File: src/rtl/timer_ctrl_pkg.sv
`default_nettype none
// ============================================================================
// Module : timer_ctrl_pkg
// Brief  : Shared constants and FSM state encoding for the keypad entry path.
// Rev    : 1.0  initial release
// ============================================================================
package timer_ctrl_pkg;

  localparam int unsigned C_NUM_DIGITS   = 4;
  localparam logic [3:0]  C_KEY_START    = 4'hA;
  localparam logic [3:0]  C_KEY_CANCEL   = 4'hB;
  localparam logic [3:0]  C_SEC_TENS_MAX = 4'd5;
  localparam logic [3:0]  C_LAST_DIGIT   = 4'd9;

  // Hold counter saturates here; four stable cycles accept a key.
  localparam int unsigned C_HOLD_WIDTH = 3;
  localparam int unsigned C_HOLD_MAX   = 4;

  typedef logic [1:0] state_t;
  localparam state_t ST_IDLE         = 2'd0;
  localparam state_t ST_DEBOUNCE     = 2'd1;
  localparam state_t ST_WAIT_RELEASE = 2'd2;

endpackage
`default_nettype wire

File: src/rtl/non_recycling_counter.sv
`default_nettype none
// ============================================================================
// Module : non_recycling_counter
// Brief  : Saturating up-counter; done stays high once MAX is reached until clear.
// Rev    : 1.0  initial release
// ============================================================================
module non_recycling_counter #(
  parameter int unsigned WIDTH = 3,
  parameter int unsigned MAX   = 4
) (
  input  logic clock,
  input  logic clear,
  output logic done
);

  logic [WIDTH-1:0] r_count;
  logic             w_at_max;

  assign w_at_max = (r_count == WIDTH'(MAX));
  assign done     = w_at_max;

  always_ff @(posedge clock) begin
    if (clear) begin
      r_count <= '0;
    end else if (!w_at_max) begin
      r_count <= r_count + 1'b1;
    end
  end

endmodule
`default_nettype wire

File: src/rtl/timer_entry_controller.sv
`default_nettype none
// ============================================================================
// Module : timer_entry_controller
// Brief  : Debounces keypad presses and builds a BCD mm:ss entry for the timer.
// Rev    : 1.0  initial release
// ============================================================================
module timer_entry_controller
  import timer_ctrl_pkg::*;
#(
  parameter int unsigned NUM_DIGITS = C_NUM_DIGITS,
  parameter logic [3:0]  KEY_START  = C_KEY_START,
  parameter logic [3:0]  KEY_CANCEL = C_KEY_CANCEL
) (
  input  logic                              clock,
  input  logic                              clear,
  input  logic                              key_valid,
  input  logic [3:0]                        key_code,
  output logic [4*NUM_DIGITS-1:0]           entry_bcd,
  output logic [$clog2(NUM_DIGITS+1)-1:0]   entry_count,
  output logic                              digit_loaded,
  output logic                              load_timer,
  output logic [4*NUM_DIGITS-1:0]           timer_value,
  output logic                              entry_error
);

  localparam int unsigned ENTRY_W = 4 * NUM_DIGITS;
  localparam int unsigned COUNT_W = $clog2(NUM_DIGITS + 1);

  state_t               r_state;
  state_t               w_state_next;
  logic [3:0]           r_key;
  logic                 r_hold_clr;
  logic                 w_hold_clear;
  logic                 w_hold_done;
  logic [ENTRY_W-1:0]   r_entry_bcd;
  logic [COUNT_W-1:0]   r_entry_count;
  logic [ENTRY_W-1:0]   r_timer_value;
  logic                 r_digit_loaded;
  logic                 r_load_timer;
  logic                 r_entry_error;

  logic w_key_stable;
  logic w_fire;
  logic w_is_digit;
  logic w_full;
  logic w_do_digit;
  logic w_digit_err;
  logic w_start;
  logic w_start_err;
  logic w_do_load;
  logic w_do_clear;

  assign w_hold_clear = clear | r_hold_clr;

  non_recycling_counter #(
    .WIDTH (C_HOLD_WIDTH),
    .MAX   (C_HOLD_MAX)
  ) u_hold (
    .clock (clock),
    .clear (w_hold_clear),
    .done  (w_hold_done)
  );

  // State register
  always_ff @(posedge clock) begin
    if (clear) begin
      r_state <= ST_IDLE;
    end else begin
      r_state <= w_state_next;
    end
  end

  // Next-state logic
  always_comb begin
    w_state_next = r_state;
    case (r_state)
      ST_IDLE: begin
        if (key_valid) w_state_next = ST_DEBOUNCE;
      end
      ST_DEBOUNCE: begin
        if (!w_key_stable)    w_state_next = ST_IDLE;
        else if (w_hold_done) w_state_next = ST_WAIT_RELEASE;
      end
      ST_WAIT_RELEASE: begin
        if (!key_valid) w_state_next = ST_IDLE;
      end
      default: w_state_next = ST_IDLE;
    endcase
  end

  // Action decode: at most one of the pulse sources is active per press
  always_comb begin
    w_key_stable = key_valid && (key_code == r_key);
    w_fire       = (r_state == ST_DEBOUNCE) && w_key_stable && w_hold_done;
    w_is_digit   = (r_key <= C_LAST_DIGIT);
    w_full       = (r_entry_count == COUNT_W'(NUM_DIGITS));
    w_do_digit   = w_fire && w_is_digit && !w_full;
    w_digit_err  = w_fire && w_is_digit && w_full;
    w_start      = w_fire && (r_key == KEY_START);
    w_start_err  = w_start && ((r_entry_count == '0) || (r_entry_bcd[7:4] > C_SEC_TENS_MAX));
    w_do_load    = w_start && !w_start_err;
    w_do_clear   = (w_fire && (r_key == KEY_CANCEL)) || w_do_load;
  end

  // Key latch and hold-counter release control
  always_ff @(posedge clock) begin
    if (clear) begin
      r_key      <= '0;
      r_hold_clr <= 1'b1;
    end else begin
      if ((r_state == ST_IDLE) && key_valid) begin
        r_key      <= key_code;
        r_hold_clr <= 1'b0;
      end else if ((r_state == ST_DEBOUNCE) && (!w_key_stable || w_hold_done)) begin
        r_hold_clr <= 1'b1;
      end
    end
  end

  // Entry datapath and registered pulses
  always_ff @(posedge clock) begin
    if (clear) begin
      r_entry_bcd    <= '0;
      r_entry_count  <= '0;
      r_timer_value  <= '0;
      r_digit_loaded <= 1'b0;
      r_load_timer   <= 1'b0;
      r_entry_error  <= 1'b0;
    end else begin
      r_digit_loaded <= w_do_digit;
      r_load_timer   <= w_do_load;
      r_entry_error  <= w_digit_err || w_start_err;
      if (w_do_load) begin
        r_timer_value <= r_entry_bcd;
      end
      if (w_do_clear) begin
        r_entry_bcd   <= '0;
        r_entry_count <= '0;
      end else if (w_do_digit) begin
        r_entry_bcd   <= {r_entry_bcd[ENTRY_W-5:0], r_key};
        r_entry_count <= r_entry_count + 1'b1;
      end
    end
  end

  assign entry_bcd    = r_entry_bcd;
  assign entry_count  = r_entry_count;
  assign timer_value  = r_timer_value;
  assign digit_loaded = r_digit_loaded;
  assign load_timer   = r_load_timer;
  assign entry_error  = r_entry_error;

endmodule
`default_nettype wire

File: config.mk
export PLATFORM = ihp-sg13g2
export DESIGN_NAME = timer_entry_controller
export DESIGN_NICKNAME = d
export VERILOG_FILES = /design/src/rtl/timer_ctrl_pkg.sv /design/src/rtl/non_recycling_counter.sv /design/src/rtl/timer_entry_controller.sv
export SDC_FILE = /design/constraint.sdc
export NUM_CORES = 1
export LEC_CHECK = 0
export ABC_AREA = 0
export BUFFER_PORTS_ARGS = -buffer_cell sg13g2_buf_2
export CAP_MARGIN = 20
export CORE_AREA = 18 18 115 118
export CTS_CLUSTER_DIAMETER = 30
export CTS_CLUSTER_SIZE = 7
export DETAILED_ROUTE_END_ITERATION = 7
export DIE_AREA = 0 0 133 136
export GPL_ROUTABILITY_DRIVEN = 0
export GPL_TIMING_DRIVEN = 1
export PLACE_DENSITY = 0.71
export RECOVER_POWER = 100
export SLEW_MARGIN = 10
export SYNTH_ARGS = -nofsm -noshare
export SYNTH_HDL_FRONTEND = slang
export SYNTH_SLANG_ARGS = --single-unit
File: constraint.sdc
create_clock -name clock -period 1.9 [get_ports clock]
set_clock_uncertainty 0.1 [all_clocks]
set_input_delay 0.57 -clock clock [delete_from_list [all_inputs] [get_ports clock]]
set_output_delay 0.57 -clock clock [all_outputs]
set_load 0.02 [all_outputs]
==> impl_metrics.env, run 1 <==
export IMPL_outcome="finished, final reports clean"
export IMPL_rows=26
export IMPL_cts_hold_buf=0
export IMPL_cts_buffers=9
export IMPL_setup_tns_ns=0
export IMPL_tap_cells=0
export IMPL_crit_slowest_cell="nor3_1"
export IMPL_core_um2=9480
export IMPL_placed_area_um2=4860
export IMPL_drive_above_1_share=0.0393
export IMPL_grt_pass1_vias=1749
export IMPL_max_stage_delay_ns=0.27
export IMPL_insertion_delay_ns=0.23
export IMPL_clkTransAtPathRegs_ns=0.05
export IMPL_netlist_cell_type_count=28
export IMPL_ys_ff_latch=48
export IMPL_syn_to_final_growth_pct=19.4
export IMPL_antenna_cells=0
export IMPL_min_period_ns=1.68
export IMPL_critPathArrivalTime_ns=1.69
export IMPL_power_density_nw_per_um2=370
export IMPL_grt_total_usage=0.0558
export IMPL_max_freq_ghz=0.595
export IMPL_slew_headroom=0.881
export IMPL_drv_fanout=0
export IMPL_initial_utilization=0.433
export IMPL_crit_path_end_kind="flop"
export IMPL_timing_worst_setup_path_type="in2reg"
export IMPL_grt_pass1_wl_um=11100
export IMPL_routed_via_count=1756
export IMPL_dr_wl_metal4_um=66
export IMPL_grt_max_degree=9
export IMPL_drt_iter0_drc=95
export IMPL_synth_ff_type="dfrbpq_1"
export IMPL_path_common_cell="buf_1"
export IMPL_cp_max_fo=7
export IMPL_cts_setup_buffers=0
export IMPL_final_core_util=0.517
export IMPL_period_share=0.885
export IMPL_routed_wl_metal3_um=2960
export IMPL_die_w_um=133
export IMPL_cts_buffer_depth=2
export IMPL_cts_sinks=48
export IMPL_holdWs_ns=0.188
export IMPL_io_pin_count=45
export IMPL_wl_um=6900
export IMPL_die_height_um=136
export IMPL_antenna_found_initial=0
export IMPL_setup_viol=0
export IMPL_worst_pin_slew_ns=0.298
export IMPL_cts_resized=0
export IMPL_grt_setup_unrepaired="false"
export IMPL_yosys_warnings=1
export IMPL_syn_avg_cell_area_um2=18.5
export IMPL_metal2_length_um=3870
export IMPL_netlist_instances=222
export IMPL_cts_tree="built"
export IMPL_slew_violations=0
export IMPL_crit_chain="buf_1 > xnor2_1 > nand4_1 > buf_1 > nor3_1 > buf_1 > nand2_1 > a21oi_1"
export IMPL_maxCapViolations=0
export IMPL_start_kind="primary input"
export IMPL_hpwl_um=5540
export IMPL_synth_area_um2=4100
export IMPL_layout_nets=340
export IMPL_io_buffers=44
export IMPL_power_leakage_nw=299
export IMPL_drt_vias_per_instance=5.31
export IMPL_drc=0
export IMPL_root_buffer="buf_4"
export IMPL_htree_levels=3
export IMPL_hold_viol=0
export IMPL_cp_required_ns=1.90
export IMPL_die_area_um2=18100
export IMPL_drt_pass1_iterations=4
export IMPL_fin_area_um2=4900
export IMPL_hp_class="reg2reg"
export IMPL_overflow=0
export IMPL_postRouteAntennaNets=0
export IMPL_irDropWorstVdd_mv=3.10
export IMPL_wl_per_cell_um=20.8
export IMPL_synth_seq_area_share=0.573
state kept, by name (all words and copies together) (netlist names):
signal / count
entry_bcd: 16
entry_error: 1
entry_count: 3
r_hold_clr: 1
u_hold.r_count: 3
r_state: 2
load_timer: 1
digit_loaded: 1
r_key: 4
timer_value: 16
path summary, 6_finish.rpt:
kind	cells after the start	startpoint	slack, ns	end
min reg2reg	1	r_state[1]$_SDFFE_PP0P_	0.19	r_state[0]$_SDFFE_PP0P_
max	8	key_code[3]	0.22	entry_bcd[1]$_SDFFE_PP0P_
max reg2reg	7	r_key[0]$_SDFFE_PP0P_	0.35	entry_bcd[1]$_SDFFE_PP0P_
min	1	r_state[1]$_SDFFE_PP0P_	0.19	r_state[0]$_SDFFE_PP0P_
worst max-delay path: cells and delay by family:
| family | cells | cell delay (ns) |
|---|---|---|
| AOI/OAI and AO/OA | 1 | 0.08 |
| xor gates and xnor gates | 1 | 0.10 |
| buffers and inverters | 3 | 0.42 |
| and+or+nand+nor | 3 | 0.53 |
routing by layer:
| metal | GRT usage | vias to the layer above | part of all wire |
|---|---|---|---|
| Metal4 | 0 | 0 | 0.0096 |
| Metal3 | 0.0826 | 22 | 0.43 |
| Metal1 | - | 966 | - |
| Metal5 | 0 | - | 0 |
| Metal2 | 0.150 | 768 | 0.56 |
cell type report:
class                   instances  area (um2)
clock buffers                   9         131
fillers                       572        4580
inverters                       6        32.7
multi-input cells             154        1550
flip-flops and latches         48        2350
tie cells                      48         348
repair buffers                 66         484
per-stage QoR:
step / worst slack [ns] / power (mW) / instances
3_5_place_dp: 0.0560 / 1.45 / 322
4_1_cts: 0.300 / 1.83 / 331
2_1_floorplan: 0.191 / 1.43 / 269
6_report: 0.219 / 1.81 / 331
3_3_place_gp: 0.0952 / 1.45 / 322
5_1_grt: 0.122 / 1.87 / 331
cell families after synthesis:
kind of cell              synth area share
AOI/OAI and AO/OA                    0.128
buffers and inverters               0.0451
muxes                               0.0663
DFF                                  0.573
xor gates and xnor gates            0.0212
and+or+nand+nor                      0.164
other                              0.00177
cells in the mapped netlist, drive strengths merged, types with 2 or more instances:
cell type | number | area [um2]
and2 | 2 | 18.1
nand2 | 24 | 174
nand2b | 5 | 50.8
nor2 | 10 | 72.6
mux2 | 15 | 272
nor4 | 2 | 21.8
nor2b | 20 | 181
buf | 13 | 152
or2 | 2 | 18.1
a21oi | 24 | 218
or4 | 3 | 43.5
inv | 6 | 32.7
xnor2 | 5 | 72.6
a21o | 3 | 38.1
nor3 | 7 | 70.8
dfrbpq | 48 | 2350
o21ai | 27 | 245
where the power goes:
part           internal, mW  switching, mW
Combinational        0.0162         0.0363
Sequential             1.37        0.00677
Clock                 0.174          0.210
layout by cell type, fill, tap and decap left out, types with 2 or more instances in the layout:
cell type and n:
buf_4 9, a21oi_1 24, or2_1 2, inv_1 6, dfrbpq_1 48, nor2_1 10, nand2_1 24, tiehi 48
nor2b_1 20, o21ai_1 27, buf_2 3, and2_1 2, nand2b_1 4, nor4_1 2, or4_1 3, nor3_1 7
mux2_1 15, xnor2_1 5, buf_1 63, a21o_1 3
No activity file was read; power rests on OpenSTA's default activity.
==> inputs of run 2 (changes only) <==
==> constraint.sdc (replaced) <==
create_clock -name clock -period 1.9 [get_ports clock]
set_clock_uncertainty 0.1 [all_clocks]
set_input_delay 0 -clock clock [delete_from_list [all_inputs] [get_ports clock]]
set_output_delay 0 -clock clock [all_outputs]
set_load 0.02 [all_outputs]
==> run 2 against run 1 <==
Total power rose by 0.32%; final area increased by 1.9%; global-route usage up 0.20 points; sequential power about the same; count of clock-buffer cells in the layout stayed put; largest cell class unchanged.
==> impl_metrics.env, run 2 (synthesis gave the netlist of run 1 again) <==
export IMPL_timing_worst_setup_path_type="reg2reg"
export IMPL_drv_fanout=0
export IMPL_antenna_cells=0
export IMPL_cts_tree="built"
export IMPL_place_ws_ns=0.271
export IMPL_initial_utilization=0.433
export IMPL_cts_buffers=9
export IMPL_power_leakage_nw=295
export IMPL_cts_sinks=48
export IMPL_drt_vias_per_instance=5.23
export IMPL_root_buffer="buf_4"
export IMPL_io_buffers=44
export IMPL_cp_max_fo=8
export IMPL_worst_pin_slew_ns=0.315
export IMPL_tap_cells=0
export IMPL_fill_cells=562
export IMPL_hold_viol=0
export IMPL_die_height_um=136
export IMPL_finalWorstSetupSlack_ns=0.236
export IMPL_syn_to_final_growth_pct=21.7
export IMPL_final_cell_mix="buf_1 (56), dfrbpq_1 (48), tiehi (48)"
export IMPL_setup_viol=0
export IMPL_grt_setup_unrepaired="false"
export IMPL_power_density_nw_per_um2=365
export IMPL_core_um2=9480
export IMPL_period_share=0.876
export IMPL_rows=26
export IMPL_overflow=0
export IMPL_slew_headroom=0.874
export IMPL_drive_above_1_share=0.0419
export IMPL_drc=0
export IMPL_wl_um=6960
export IMPL_hp_class="reg2reg"
export IMPL_irDropWorstVdd_mv=2.73
export IMPL_drt_iter0_drc=80
export IMPL_routed_via_count=1746
export IMPL_outcome="finished, final reports clean"
export IMPL_clkTransAtPathRegs_ns=0.05
export IMPL_cp_required_ns=1.92
export IMPL_maxCapViolations=0
export IMPL_cts_buffer_depth=2
export IMPL_min_period_ns=1.66
export IMPL_grt_pass1_vias=1858
export IMPL_reg2reg_slack_ns=0.24
export IMPL_start_kind="flop"
export IMPL_die_w_um=133
export IMPL_layout_nets=343
export IMPL_crit_path_end_kind="flop"
export IMPL_critPathArrivalTime_ns=1.68
export IMPL_io_pin_count=45
export IMPL_hpwl_um=5500
export IMPL_cts_setup_buffers=0
export IMPL_grt_max_degree=9
export IMPL_final_common_cell="buf_1"
export IMPL_htree_levels=3
export IMPL_slew_violations=0
export IMPL_grt_total_usage=0.0578
export IMPL_insertion_delay_ns=0.23
export IMPL_postRouteAntennaNets=0
export IMPL_die_area_um2=18100
export IMPL_antenna_found_initial=0
export IMPL_grt_pass1_wl_um=11300
export IMPL_max_freq_ghz=0.601
export IMPL_setup_tns_ns=0
export IMPL_drt_pass1_iterations=4
export IMPL_wl_per_cell_um=20.8
[run 2: through the flow]
step	cells	instance area [um2]	hold slack, ns	util	power [mW]
after floorplan	269	4450	0.00576	-	1.43
after global placement	317	4820	0.0856	0.508	1.45
after detailed placement	317	4820	0.0933	0.508	1.45
after CTS	334	5080	0.188	0.535	1.83
after global routing	334	4990	0.203	0.527	1.88
final	334	4990	0.190	0.527	1.82
[run 2: cell type report]
class	count	area [um2]	share of cell area
clock buffer	9	131	0.0262
inverter	6	32.7	0.00654
multi-input combinational	154	1550	0.310
sequential	48	2350	0.471
tie	48	348	0.0698
timing repair buffer	69	582	0.117
[run 2: report_power, final]
group | total, mW | internal [mW] | switching, mW
clock network | 0.383 | 0.174 | 0.209
registers | 1.38 | 1.37 | 0.00665
logic | 0.0600 | 0.0232 | 0.0368
total | 1.82 | 1.57 | 0.252
[run 2: path summary, 6_finish.rpt]
path	depth (start not counted)	start	endpoint
max	6	r_key[0]$_SDFFE_PP0P_	r_state[1]$_SDFFE_PP0P_
min	1	r_state[1]$_SDFFE_PP0P_	r_state[0]$_SDFFE_PP0P_
max reg2reg	6	r_key[0]$_SDFFE_PP0P_	r_state[1]$_SDFFE_PP0P_
min reg2reg	1	r_state[1]$_SDFFE_PP0P_	r_state[0]$_SDFFE_PP0P_
[run 2: timing repair]
item                                    CTS  global route
hold buffers                              8             0
gates resized for setup                   0             0
hold endpoints to repair                 11             0
endpoints found under the setup margin    0             0
[run 2: worst max-delay path, cell delays in order (launching register included)]
cell and delay [ns]:
dfrbpq_1 0.24, xnor2_1 0.12, nand4_1 0.24, or2_1 0.19, buf_1 0.18, a21oi_1 0.10
dlygate4sd3_1 0.38
[run 2: layer usage]
metal,wire length (um),global-route usage
Metal3,3040,0.0869
Metal4,120,0
Metal5,0,0
Metal2,3800,0.154
